==> config.mk <==
export PLATFORM = asap7
export DESIGN_NAME = branch_predictor
export DESIGN_NICKNAME = d
export VERILOG_FILES = /design/src/rtl/branch_predictor_pkg.sv /design/src/rtl/bp_btb.sv /design/src/rtl/branch_predictor.sv
export SDC_FILE = /design/constraint.sdc
export NUM_CORES = 1
export LEC_CHECK = 0
export ABC_CLOCK_PERIOD_IN_PS = 600
export BUFFER_PORTS_ARGS = -buffer_cell BUFx2_ASAP7_75t_R
export CAP_MARGIN = 20
export CORE_MARGIN = 2
export CORE_UTILIZATION = 40
export CORNER = TC
export CTS_CLUSTER_SIZE = 25
export DETAILED_ROUTE_END_ITERATION = 10
export SYNTH_ARGS = -nofsm -noshare
export SYNTH_HDL_FRONTEND = slang
export SYNTH_HIERARCHICAL = 1
export SYNTH_MINIMUM_KEEP_SIZE = 0
export SYNTH_SLANG_ARGS = --single-unit
==> constraint.sdc <==
# times in ps, capacitances in fF
create_clock -name clk -period 600 [get_ports clk]
set_clock_uncertainty 5 [all_clocks]
set_input_delay 90 -clock clk [delete_from_list [all_inputs] [get_ports clk]]
set_output_delay 90 -clock clk [all_outputs]
set_load 2 [all_outputs]
==> src/rtl/branch_predictor_pkg.sv <==
// Shared types for the fetch-side branch predictor: 2-bit direction
// counter encoding and the BTB entry layout.
package branch_predictor_pkg;

  typedef enum logic [1:0] {
    BP_SNT = 2'b00,
    BP_WNT = 2'b01,
    BP_WT  = 2'b10,
    BP_ST  = 2'b11
  } bp_ctr_t;

  localparam bp_ctr_t BP_CTR_RESET = BP_WNT;

  // Tag is kept at the widest possible size (PC[31:2]) and holds the PC bits
  // above the BTB index, zero-extended, so one struct serves any BTB depth.
  localparam int BP_TAG_W = 30;

  typedef struct packed {
    logic                valid;
    logic                is_cond;
    logic [BP_TAG_W-1:0] tag;
    logic [31:0]         target;
  } btb_entry_t;

endpackage

==> src/rtl/bp_btb.sv <==
// Direct-mapped branch target buffer: one combinational lookup port and one
// registered write port. Only the valid bits are reset; payload is
// qualified by them.
module bp_btb
  import branch_predictor_pkg::*;
#(
  parameter int BTB_ENTRIES = 16
) (
  input  logic        clk,
  input  logic        rst_n,
  input  logic [31:0] lk_pc,
  output logic        lk_hit,
  output logic        lk_is_cond,
  output logic [31:0] lk_target,
  input  logic        wr_en,
  input  logic [31:0] wr_pc,
  input  logic        wr_is_cond,
  input  logic [31:0] wr_target
);

  localparam int BTB_W = $clog2(BTB_ENTRIES);

  logic [BTB_ENTRIES-1:0] valid_q;
  btb_entry_t             mem_q [BTB_ENTRIES];
  btb_entry_t             lk_entry;
  logic [BTB_W-1:0]       lk_idx;
  logic [BTB_W-1:0]       wr_idx;

  function automatic logic [BP_TAG_W-1:0] tag_of(input logic [31:0] pc);
    return BP_TAG_W'(pc >> (BTB_W + 2));
  endfunction

  assign lk_idx = lk_pc[BTB_W+1:2];
  assign wr_idx = wr_pc[BTB_W+1:2];

  // Lookup: hit needs a live slot whose stored tag matches the fetch PC
  always_comb begin
    lk_entry   = mem_q[lk_idx];
    lk_hit     = valid_q[lk_idx] & lk_entry.valid & (lk_entry.tag == tag_of(lk_pc));
    lk_is_cond = lk_entry.is_cond;
    lk_target  = lk_entry.target;
  end

  // Valid bits: cleared by reset, set on every write (aliases simply overwrite)
  always_ff @(posedge clk or negedge rst_n) begin
    if (!rst_n) begin
      valid_q <= '0;
    end else if (wr_en) begin
      valid_q[wr_idx] <= 1'b1;
    end
  end

  // Entry payload: written on taken resolves, never reset
  always_ff @(posedge clk) begin
    if (wr_en) begin
      mem_q[wr_idx] <= '{valid: 1'b1, is_cond: wr_is_cond,
                         tag: tag_of(wr_pc), target: wr_target};
    end
  end

endmodule

==> src/rtl/branch_predictor.sv <==
// Fetch-side branch predictor: bimodal BHT of 2-bit counters plus a
// direct-mapped BTB (bp_btb). Prediction is combinational on pc_i; training
// happens at resolve time and becomes visible to lookup on the next cycle.
// Optional build macro BRANCH_PRED_GSHARE_EN adds a non-speculative global
// history register that is XORed into the lookup index (gshare).
module branch_predictor
  import branch_predictor_pkg::*;
#(
  parameter  int BHT_ENTRIES = 64,
  parameter  int BTB_ENTRIES = 16,
  localparam int IDX_W       = $clog2(BHT_ENTRIES)
) (
  input  logic             clk,
  input  logic             rst_n,
  input  logic [31:0]      pc_i,
  output logic             pred_taken_o,
  output logic [31:0]      pred_target_o,
  output logic [IDX_W-1:0] pred_idx_o,
  input  logic             upd_valid_i,
  input  logic [31:0]      upd_pc_i,
  input  logic [IDX_W-1:0] upd_idx_i,
  input  logic             upd_is_cond_i,
  input  logic             upd_taken_i,
  input  logic [31:0]      upd_target_i,
  input  logic             upd_pred_taken_i,
  input  logic [31:0]      upd_pred_target_i,
  output logic             mispredict_o,
  output logic [31:0]      mispred_cnt_o
);

  bp_ctr_t          bht_q [BHT_ENTRIES];
  logic [IDX_W-1:0] lk_idx;
  logic [1:0]       lk_ctr;
  logic             btb_hit;
  logic             btb_is_cond;
  logic [31:0]      btb_target;
  logic [31:0]      cnt_q;

  // Saturating 2-bit counter step: no wrap past ST or SNT
  function automatic bp_ctr_t ctr_next(input bp_ctr_t c, input logic taken);
    bp_ctr_t n;
    n = c;
    case (c)
      BP_SNT:  n = taken ? BP_WNT : BP_SNT;
      BP_WNT:  n = taken ? BP_WT  : BP_SNT;
      BP_WT:   n = taken ? BP_ST  : BP_WNT;
      BP_ST:   n = taken ? BP_ST  : BP_WT;
      default: n = BP_CTR_RESET;
    endcase
    return n;
  endfunction

  // Saturating event counter: sticks at all-ones
  function automatic logic [31:0] sat_inc(input logic [31:0] c);
    return (c == 32'hFFFF_FFFF) ? c : c + 32'd1;
  endfunction

`ifdef BRANCH_PRED_GSHARE_EN
  logic [IDX_W-1:0] ghr_q;

  assign lk_idx = pc_i[IDX_W+1:2] ^ ghr_q;

  // Global history: shifts in resolved conditional outcomes only
  always_ff @(posedge clk or negedge rst_n) begin
    if (!rst_n) begin
      ghr_q <= '0;
    end else if (upd_valid_i && upd_is_cond_i) begin
      ghr_q <= {ghr_q[IDX_W-2:0], upd_taken_i};
    end
  end
`else
  assign lk_idx = pc_i[IDX_W+1:2];
`endif

  bp_btb #(
    .BTB_ENTRIES (BTB_ENTRIES)
  ) u_btb (
    .clk        (clk),
    .rst_n      (rst_n),
    .lk_pc      (pc_i),
    .lk_hit     (btb_hit),
    .lk_is_cond (btb_is_cond),
    .lk_target  (btb_target),
    .wr_en      (upd_valid_i & upd_taken_i),
    .wr_pc      (upd_pc_i),
    .wr_is_cond (upd_is_cond_i),
    .wr_target  (upd_target_i)
  );

  // Prediction: jumps that hit are always taken, branches follow the counter MSB
  always_comb begin
    lk_ctr        = bht_q[lk_idx];
    pred_idx_o    = lk_idx;
    pred_taken_o  = btb_hit & (~btb_is_cond | lk_ctr[1]);
    pred_target_o = btb_hit ? btb_target : pc_i + 32'd4;
  end

  // Resolve-time check: wrong direction, or taken with the wrong target
  always_comb begin
    mispredict_o = upd_valid_i &
                   ((upd_taken_i != upd_pred_taken_i) |
                    (upd_taken_i & (upd_target_i != upd_pred_target_i)));
  end

  // BHT training on conditional resolves; lookup sees it next cycle (no bypass)
  always_ff @(posedge clk or negedge rst_n) begin
    if (!rst_n) begin
      for (int i = 0; i < BHT_ENTRIES; i++) begin
        bht_q[i] <= BP_CTR_RESET;
      end
    end else if (upd_valid_i && upd_is_cond_i) begin
      bht_q[upd_idx_i] <= ctr_next(bht_q[upd_idx_i], upd_taken_i);
    end
  end

  // Mispredict counter
  always_ff @(posedge clk or negedge rst_n) begin
    if (!rst_n) begin
      cnt_q <= '0;
    end else if (mispredict_o) begin
      cnt_q <= sat_inc(cnt_q);
    end
  end

  assign mispred_cnt_o = cnt_q;

endmodule

==> results.yml, run 1 <==
sta:
  max_slew_margin: 0.0965
  slew_violations: 0
  setup_viol: 33
  setup_ws_ps: -49.2
  tightest_slew_ps: 289
  rsz0062_at_grt: "yes"
  max_freq_mhz: 1540
  hold_viol_final: 0
  fin_crit_sh: 1.08
  fin_tns_setup_ps: -1484
  fin_crit_ps: 649
synth:
  synth.distinct_cells: 48
  syn_avg_cell_area_um2: 0.126
  synth_largest_area_cell: "DFFHQNx1"
  yosysWarningCount: 33
  synth-main-ff-cell: "DFFHQNx1"
  yosysSeqAreaShare: 0.417
  ys_seq_elements: 1120
  yosys-top-cells-area: "DFFHQNx1 (34%), AO21x1 (13%), NOR2x1 (9.3%)"
  synth_top_area_frac: 0.336
  synthCells: 6513
  syn_area_um2: 819
  synthArstFlopShare: 0.157
grt:
  grt_pass1_wl_um: 31600
  m2_usage: 0.251
  grt_util_all_layers: 0.105
  top_usage_layer: "M2"
  grt_pass1_vias: 50000
  overflow: 0
  grtUsagem4: 0.0234
  grt_max_degree: 134
  m3_usage: 0.217
floorplanning:
  die-area_um2: 2430
  die_h_um: 49.3
  die_w_um: 49.3
  coreArea_um2: 2040
  rows: 167
  top_level_ports: 212
  start_util: 0.402
setup_path:
  startpoint_type: "input pin"
  cp_max_fo: 14
  end_kind: "primary output"
  critical_path_arrival_ps: 554
  crit_type: "in2out"
  required_ps: 505
clocking:
  clock_latency_ps: 102
  h-tree-depth: 2
  cts_tree: "built"
  clkTransAtPathRegs_ps: 17
  cts_buffers: 60
  cts_root_buffer: "BUFx16f"
  clock_tree.buffer_depth: 3
  cts.sinks: 1120
outcome:
  violations: "setup timing"
  outcome: "complete, but fails checks"
layout:
  syn2layout_area_growth_pct: 7.18
  nNetsFinal: 6817
  fill_cells: 10000
  fin_area_um2: 878
  drive_above_1_share: 0.238
  fin_util: 0.431
  diodes: 0
pwr:
  intPower_uw: 5120
  switching_share: 0.268
  power.switching_uw: 1870
  combPwrFrac: 0.229
  leakage_uw: 0.710
  power_density_nw_per_um2: 7970
  power_uw: 7000
  seq_power_share: 0.472
  irDropWorstVdd_mv: 3.71
  clockPowerShare: 0.299
routing:
  drt_iter0_markers: 1597
  viasPerCell: 8.13
  wl_m2_um: 8820
  postRouteAntennaNets: 0
  wl_m3_um: 10800
  wirelength_um: 22300
  drc_errors: 0
  vias: 58100
  routedWlPerCell_um: 3.12
  routed-wl-m4_um: 2100
  drt_pre_antenna_iters: 4
min_path:
  hold_class: "in2async"
place:
  placed_area_um2: 838
  portBuffers: 209
  pre_cts_slack_ps: -59.7
  routabilityCongestion: 0.579
  dp.final_hpwl_um: 14100
job:
  drv_cap: 0
layer usage:
metal | vias to the layer above | part of all wire
M1 | 21900 | -
M2 | 32600 | 0.40
M3 | 3356 | 0.48
M4 | 299 | 0.094
M5 | 2 | 0.025
M6 | 0 | 0.00018
M7 | - | 0
logic make-up (layout without fill, tap and decap cells):
| kind of cell | Yosys count | in the layout | synth area share |
|---|---|---|---|
| adders and majority gates | 2 | 2 | 0.000338 |
| buffers and inverters | 1097 | 1139 | 0.0827 |
| and+or+nand+nor | 2218 | 2218 | 0.240 |
| other | 2 | 176 | 0.000107 |
| AOI/OAI and AO/OA | 1987 | 1987 | 0.242 |
| DFF | 1120 | 1120 | 0.417 |
| xor gates and xnor gates | 87 | 87 | 0.0170 |
cells in the final DEF, fill, tap and decap left out, types with 4 or more instances in the layout:
cell | synthesis | layout
AND4x1 | 23 | 23
OA211x2 | 486 | 486
AND3x1 | 269 | 269
BUFx2 | 474 | 197
AOI22x1 | 5 | 5
XOR2x2 | 39 | 39
AND5x1 | 5 | 5
AOI211x1 | 8 | 8
OA21x2 | 144 | 144
BUFx3 | 56 | 202
BUFx6f | 15 | 68
BUFx12f | 6 | 7
NOR3x1 | 5 | 4
XNOR2x2 | 48 | 48
BUFx16f | 0 | 5
BUFx24 | 0 | 65
INVx4 | 0 | 4
OR3x1 | 139 | 139
AO22x1 | 7 | 7
OR4x1 | 29 | 29
AO32x1 | 12 | 12
DFFASRHQNx1 | 176 | 176
BUFx4f | 8 | 13
AO221x1 | 27 | 27
NOR2x1 | 873 | 872
AO33x2 | 14 | 14
AOI21x1 | 18 | 18
OAI21x1 | 70 | 70
INVx3 | 0 | 13
NAND3x1 | 5 | 5
AO21x1 | 1178 | 1178
TIEHIx1 | 2 | 176
INVx1 | 536 | 532
AND2x2 | 103 | 101
NAND2x1 | 613 | 612
OR2x2 | 138 | 138
OR5x1 | 10 | 10
BUFx10 | 0 | 23
DFFHQNx1 | 944 | 944
power groups by stage:
stage	sequential (uW)	combinational, uW	clock (uW)
after floorplan	3340	1380	0
after global placement	3370	1560	0
after detailed placement	3370	1570	0
after CTS	3300	1590	2100
after global routing	3330	1680	2170
final	3300	1610	2090
synthesized netlist by cell type, types with 15 or more instances:
master       count
NAND2x1        613
OA211x2        486
AO221x1         27
XOR2x2          39
DFFHQNx1       944
OR2x2          138
OR4x1           29
OR3x1          139
OA21x2         144
INVx1          536
OAI21x1         70
BUFx2          474
AOI21x1         18
DFFASRHQNx1    176
AND2x2         103
BUFx6f          15
XNOR2x2         48
AND3x1         269
AO21x1        1178
NOR2x1         873
AND4x1          23
BUFx3           56
per-stage QoR:
stage	hold WS (ps)	instances
2_1_floorplan	53.8	6687
3_3_place_gp	59.0	7013
3_5_place_dp	59.8	7013
4_1_cts	12.4	7132
5_1_grt	20.9	7147
6_report	28.0	7147
critical path, cell delays in order:
cell and delay [ps]:
BUFx10 23, BUFx12f 30, BUFx6f 21, NAND2x1 10
OA211x2 37, OR3x1 30, AND3x1 18, AO21x1 26
XNOR2x2 31, AND5x1 41, AND4x2 52, BUFx3 27
BUFx6f 19, NOR2x2 13, AO21x1 30, BUFx3 25
what timing repair did:
action / CTS / global route
setup buffers: 5 / 9
gates cloned: 0 / 5
setup endpoints to repair: 33 / 33
hold buffers: 0 / 0
gates resized for setup: 19 / 31
pin swaps: 14 / 3
registers in the layout (all words and copies together) (netlist names):
| register | cells |
|---|---|
| u_btb/mem_q | 944 |
| bht_q | 128 |
| mispred_cnt_o | 32 |
| u_btb/valid_q | 16 |
path summary, 6_finish.rpt:
| kind | slack, ps | depth (start not counted) | startpoint | to |
|---|---|---|---|---|
| max in group asynchronous | 387 | 2 | rst_n | bht_q[34] |
| setup / recovery | -49 | 16 | pc_i[2] | pred_target_o[11] |
| hold reg to reg | 60 | 1 | mispred_cnt_o[28] | mispred_cnt_o[28] |
| hold / removal | 28 | 1 | rst_n | bht_q[19] |
| setup reg to reg | 127 | 9 | mispred_cnt_o[1] | mispred_cnt_o[15] |
| min in group clk | 29 | 2 | upd_pc_i[27] | u_btb/mem_q[14][53] |
cell type report:
type                       count  area (um^2)  area share
multi-input combinational   4294          410       0.467
sequential                  1120          342       0.389
timing repair buffer         486         46.5      0.0529
clock buffer                  97         34.0      0.0387
inverter                     538         23.8      0.0271
tap                          418         12.2      0.0139
tie                          176         7.70     0.00877
clock inverter                17         2.08     0.00237
timing repair inverter         1       0.0875   0.0000996
Note: power is estimated with default switching activity, not from simulation.
==> run 2, diff against run 1 <==
--- a/config.mk
+++ b/config.mk
@@ -13,8 +13,7 @@
 export CORNER = TC
 export CTS_CLUSTER_SIZE = 25
 export DETAILED_ROUTE_END_ITERATION = 10
+export PLACE_DENSITY = 0.63
 export SYNTH_ARGS = -nofsm -noshare
 export SYNTH_HDL_FRONTEND = slang
-export SYNTH_HIERARCHICAL = 1
-export SYNTH_MINIMUM_KEEP_SIZE = 0
 export SYNTH_SLANG_ARGS = --single-unit
==> results.yml, run 2 <==
sta:
  fin_crit_ps: 665
  setup_ws_ps: -65.4
  tightest_slew_ps: 305
  rsz0062_at_grt: "yes"
  hold_viol_final: 0
  fin_hold_ws_ps: 17.9
  max_freq_mhz: 1500
  setup_viol: 33
  slew_violations: 0
  fin_crit_sh: 1.11
  max_slew_margin: 0.0478
routing:
  routedWlPerCell_um: 2.98
  wirelength_um: 21200
  drt_iter0_markers: 1388
  drt_pre_antenna_iters: 5
  viasPerCell: 8.06
  wl_m2_um: 8390
  wl_m3_um: 9920
  drc_errors: 0
  postRouteAntennaNets: 0
  routed-wl-m4_um: 2140
  vias: 57200
grt:
  grt_pass1_vias: 49600
  grt_max_degree: 126
  overflow: 0
  grt_util_all_layers: 0.101
  grt_pass1_wl_um: 30500
synth:
  synth_comb_area_leader: "compound AO/OA/AOI/OAI gates"
  synth_top_area_frac: 0.339
  syn_avg_cell_area_um2: 0.126
  synth.distinct_cells: 43
  synthCells: 6449
  synth-main-ff-cell: "DFFHQNx1"
  synthArstFlopShare: 0.157
  synth-simple-area-share: 0.238
  yosysSeqAreaShare: 0.421
  yosysWarningCount: 1
  syn_area_um2: 813
  ys_seq_elements: 1120
  synth_largest_area_cell: "DFFHQNx1"
  ys_top_cells_by_count: "AO21x1 (1161), DFFHQNx1 (944), NOR2x1 (906)"
  synthXorXnorAreaFrac: 0.0170
  yosys.area_share.adder: 0.000323
  yosysMostFrequentCell: "AO21x1"
  yosys-top-cells-area: "DFFHQNx1 (34%), AO21x1 (12%), NOR2x1 (9.8%)"
  synth_compound_area_frac: 0.243
clocking:
  h-tree-depth: 2
  cts_buffers: 61
  clock_latency_ps: 106
  clock_tree.buffer_depth: 3
  cts_tree: "built"
  cts_root_buffer: "BUFx16f"
  cts.sinks: 1120
  clkTransAtPathRegs_ps: 18
layout:
  largest-register: "u_btb.mem_q"
  drive_above_1_share: 0.251
  fin_util: 0.436
  final_cell_mix: "AO21x1 (1161), DFFHQNx1 (944), NOR2x1 (906)"
  syn2layout_area_growth_pct: 8.18
  layout_commonest_cell: "AO21x1"
  nNetsFinal: 6781
  diodes: 0
  largest_reg_flops: 944
  stdcell_count: 7106
floorplanning:
  start_util: 0.403
  die_h_um: 49.1
  coreArea_um2: 2020
  die-area_um2: 2410
  rows: 166
  top_level_ports: 212
  die_w_um: 49.1
setup_path:
  critical_path_arrival_ps: 570
  startpoint_type: "flip-flop"
  end_kind: "primary output"
  crit_start: "u_btb.mem_q[1][48]"
  cp_max_fo: 8
  required_ps: 505
  rr_startpoint: "mispred_cnt_o[1]"
  crit_type: "reg2out"
pwr:
  leakage_uw: 0.714
  irDropWorstVdd_mv: 3.52
  power_uw: 6960
  power_density_nw_per_um2: 7920
place:
  dp.cells: 6972
  routabilityCongestion: 0.592
  portBuffers: 209
  dp.final_hpwl_um: 13700
min_path:
  hold_class: "in2async"
outcome:
  outcome: "complete, but fails checks"
  violations: "setup timing"
job:
  drv_cap: 0
-- run 2: cell types whose count changed in the layout (fill, tap and decap cells not counted), sizes merged, moves of 25 or more --
cell,before,now
BUF,583,627
OR2,138,51
NOR2,873,906
OR3,139,185
AND2,103,202
NAND2,613,570
AO221,27,2
AND3,270,138
OA21,144,185
INV,553,520
OR5,10,40
-- run 2: path summary, 6_finish.rpt --
| path | to | slack, ps | depth (start not counted) |
|---|---|---|---|
| hold / removal | bht_q[103] | 18 | 2 |
| setup reg to reg | mispred_cnt_o[15] | 94 | 9 |
| max in group asynchronous | mispred_cnt_o[8] | 379 | 3 |
| hold reg to reg | mispred_cnt_o[31] | 54 | 1 |
| setup / recovery | pred_target_o[30] | -65 | 12 |
| min in group clk | u_btb.mem_q[2][44] | 24 | 2 |
-- run 2: stage by stage --
stage | instance area, um^2 | TNS, ps | setup slack, ps
after floorplan | 821 | 0 | 19.5
after global placement | 839 | -1862 | -63.9
after detailed placement | 839 | -1816 | -62.4
after CTS | 878 | -2216 | -73.6
after global routing | 879 | -2460 | -81.2
final | 879 | -1973 | -65.4
-- run 2: area by class of cell --
class                           instances  area (um^2)
Fill cell                            9647         1140
Multi-Input combinational cell       4243          405
Sequential cell                      1120          342
Timing Repair Buffer                  534         56.5
Clock buffer                           93         30.8
Inverter                              505         22.3
Tap cell                              416         12.1
Tie cell                              176         7.70
Clock inverter                         19         2.67
-- run 2: metal layers --
layer  vias up  global-route usage
M7           -                   0
M6           0                   0
M4         349              0.0259
M2       32100               0.244
M5           2              0.0230
M1       21700                   -
M3        3132               0.201
-- run 2: logic make-up (layout without fill, tap and decap cells) --
kind of cell | Yosys count | in the layout
simple gates | 2173 | 2173
compound gates | 1982 | 1982
flops | 1120 | 1120
buf+inv | 1085 | 1151
xor+xnor | 86 | 86
fa+ha+maj | 2 | 2
other cells | 1 | 176
-- run 2: critical path: stages, from the launching register on --
cell and delay (ps):
DFFHQNx1 55, AND2x2 25, AO21x1 22, AO222x2 43, OA211x2 36, AO32x1 34, OR5x1 43, OR5x2 61
BUFx12f 27, BUFx12f 25, OR5x1 43, OA21x2 21, BUFx6f 18
-- run 2: power breakdown --
group	switching (uW)	total, uW	internal (uW)
Clock	812	1960	1150
Sequential	362	3330	2960
Combinational	698	1670	976
-- run 2: timing repair --
action,CTS,global route
cloned,7,2
setup buffers,12,2
setup endpoints to repair,33,33
gates resized for setup,69,20
endpoints found under the hold margin,14,0
pin swaps,22,26
hold buffers,1,0
==> run 3, diff against run 2 <==
--- a/config.mk
+++ b/config.mk
@@ -5,7 +5,7 @@
 export SDC_FILE = /design/constraint.sdc
 export NUM_CORES = 1
 export LEC_CHECK = 0
-export ABC_CLOCK_PERIOD_IN_PS = 600
+export ABC_CLOCK_PERIOD_IN_PS = 690
 export BUFFER_PORTS_ARGS = -buffer_cell BUFx2_ASAP7_75t_R
 export CAP_MARGIN = 20
 export CORE_MARGIN = 2
@@ -13,7 +13,9 @@
 export CORNER = TC
 export CTS_CLUSTER_SIZE = 25
 export DETAILED_ROUTE_END_ITERATION = 10
-export PLACE_DENSITY = 0.63
+export PLACE_DENSITY = 0.61
 export SYNTH_ARGS = -nofsm -noshare
 export SYNTH_HDL_FRONTEND = slang
+export SYNTH_HIERARCHICAL = 1
+export SYNTH_MINIMUM_KEEP_SIZE = 0
 export SYNTH_SLANG_ARGS = --single-unit
==> constraint.sdc (replaced) <==
# times in ps, capacitances in fF
create_clock -name clk -period 690 [get_ports clk]
set_clock_uncertainty 5 [all_clocks]
set_input_delay 103.5 -clock clk [delete_from_list [all_inputs] [get_ports clk]]
set_output_delay 103.5 -clock clk [all_outputs]
set_load 2 [all_outputs]
==> results.yml, run 3 (synthesis gave the netlist of run 1 again) <==
pwr:
  leakage_uw: 0.696
  irDropWorstVdd_mv: 2.94
  power_density_nw_per_um2: 6970
  power_uw: 6050
grt:
  overflow: 0
  grt_pass1_wl_um: 30800
  grt_max_degree: 132
  grt_pass1_vias: 49800
  grt_util_all_layers: 0.102
sta:
  fin_crit_sh: 0.998
  max_freq_mhz: 1450
  setup_ws_ps: 1.58
  max_slew_margin: 0.0381
  slew_violations: 0
  tightest_slew_ps: 308
  hold_viol_final: 0
  fin_crit_ps: 688
  rsz0062_at_grt: "yes"
  setup_viol: 0
floorplanning:
  coreArea_um2: 2040
  die_h_um: 49.3
  die-area_um2: 2430
  top_level_ports: 212
  start_util: 0.402
  die_w_um: 49.3
  rows: 167
clocking:
  cts_tree: "built"
  cts.sinks: 1120
  clock_latency_ps: 102
  h-tree-depth: 2
  clkTransAtPathRegs_ps: 15
  cts_buffers: 61
  cts_root_buffer: "BUFx16f"
  clock_tree.buffer_depth: 3
layout:
  diodes: 0
  largest-register: "u_btb/mem_q"
  ff_latch_area_um2: 342
  layout_commonest_cell: "AO21x1"
  drive_above_1_share: 0.225
  syn2layout_area_growth_pct: 6.00
  multi_input_area_um2: 410
  nNetsFinal: 6706
  final_cell_mix: "AO21x1 (1178), DFFHQNx1 (944), NOR2x1 (873)"
  fill_cells: 9886
  largest_reg_flops: 944
  fin_util: 0.426
  fin_area_um2: 868
setup_path:
  critical_path_arrival_ps: 580
  end_kind: "primary output"
  cp_cell_sequence: "BUFx8, BUFx10, NAND2x1, OA211x2, OA21x2, OA31x2, OA211x2, AND5x1, AND5x1, AND4x2, INVx2, BUFx6f, NAND2x1, NOR2x1, AO221x1, BUFx3"
  critPathBufInv: 5
  required_ps: 582
  cpMaxStageDelayCell: "AND4x2"
  cp_max_fo: 48
  startpoint_type: "input pin"
  path_delay_family: "simple AND/OR/NAND/NOR gates"
  cpPeakStageDelay_ps: 48
  crit_type: "in2out"
outcome:
  outcome: "complete, no violations"
routing:
  vias: 57500
  wl_m2_um: 8650
  drt_pre_antenna_iters: 5
  postRouteAntennaNets: 0
  drc_errors: 0
  top_layer: "M6"
  wirelength_um: 21700
  routedWlPerCell_um: 3.09
  wl_m3_um: 10400
  drt_iter0_markers: 1466
  viasPerCell: 8.17
  routed-wl-m4_um: 2080
place:
  dp.final_hpwl_um: 13200
  placed_area_um2: 828
  portBuffers: 209
  routabilityCongestion: 0.577
  pre_cts_slack_ps: -22.6
job:
  drv_cap: 0
min_path:
  hold_class: "in2async"
run 3: stage by stage:
stage          setup TNS, ps  instances  hold WS (ps)
5_1_grt                -10.7       7036          10.9
4_1_cts                    0       7023          3.29
6_report                   0       7036          20.1
3_5_place_dp            -223       6903          57.3
3_3_place_gp            -215       6903          56.9
2_1_floorplan              0       6687          53.8
run 3: power by group:
| group | internal [uW] | leakage, uW | switching, uW |
|---|---|---|---|
| Sequential | 2560 | 0.248 | 310 |
| Clock | 1100 | 0.0559 | 713 |
| Combinational | 773 | 0.392 | 598 |
run 3: final cells by class:
cell class,count,area share
well taps,418,0.0140
tie cells,176,0.00887
inverters,538,0.0275
flip-flops and latches,1120,0.394
clock buffers,100,0.0390
multi-input cells,4294,0.472
clock inverters,15,0.00247
repair inverters,1,0.000101
repair buffers,374,0.0424
run 3: worst paths after layout:
| kind | startpoint | end | slack [ps] | depth (start not counted) |
|---|---|---|---|---|
| max reg2reg | mispred_cnt_o[1] | mispred_cnt_o[29] | 196 | 8 |
| max in group asynchronous | rst_n | bht_q[6] | 444 | 2 |
| min | rst_n | bht_q[105] | 20 | 1 |
| min in group clk | upd_pc_i[17] | u_btb/mem_q[0][43] | 41 | 2 |
| max | pc_i[3] | pred_target_o[31] | 2 | 16 |
| min reg2reg | mispred_cnt_o[28] | mispred_cnt_o[28] | 57 | 1 |
run 3: worst reg2reg max path, stage by stage, from the launching register on:
cell and delay [ps]:
DFFASRHQNx1 78, OR5x1 63, OR4x1 49, OR3x1 46, OR4x1 47, NAND3x1 61
OR2x2 57, NOR3x1 30, XNOR2x2 34
run 3: metal layers:
| layer | track usage | vias to the layer above |
|---|---|---|
| M6 | 0 | 0 |
| M1 | - | 21600 |
| M4 | 0.0224 | 322 |
| M2 | 0.245 | 32200 |
| M3 | 0.210 | 3316 |
| M7 | 0 | - |
| M5 | 0.0185 | 4 |
run 3: what timing repair did:
item,in CTS,in global routing
cloned,1,8
gates resized for setup,31,23
pin swaps,2,4
hold buffers,0,0
hold endpoints to repair,0,0
setup endpoints to repair,27,29
setup buffers,4,6
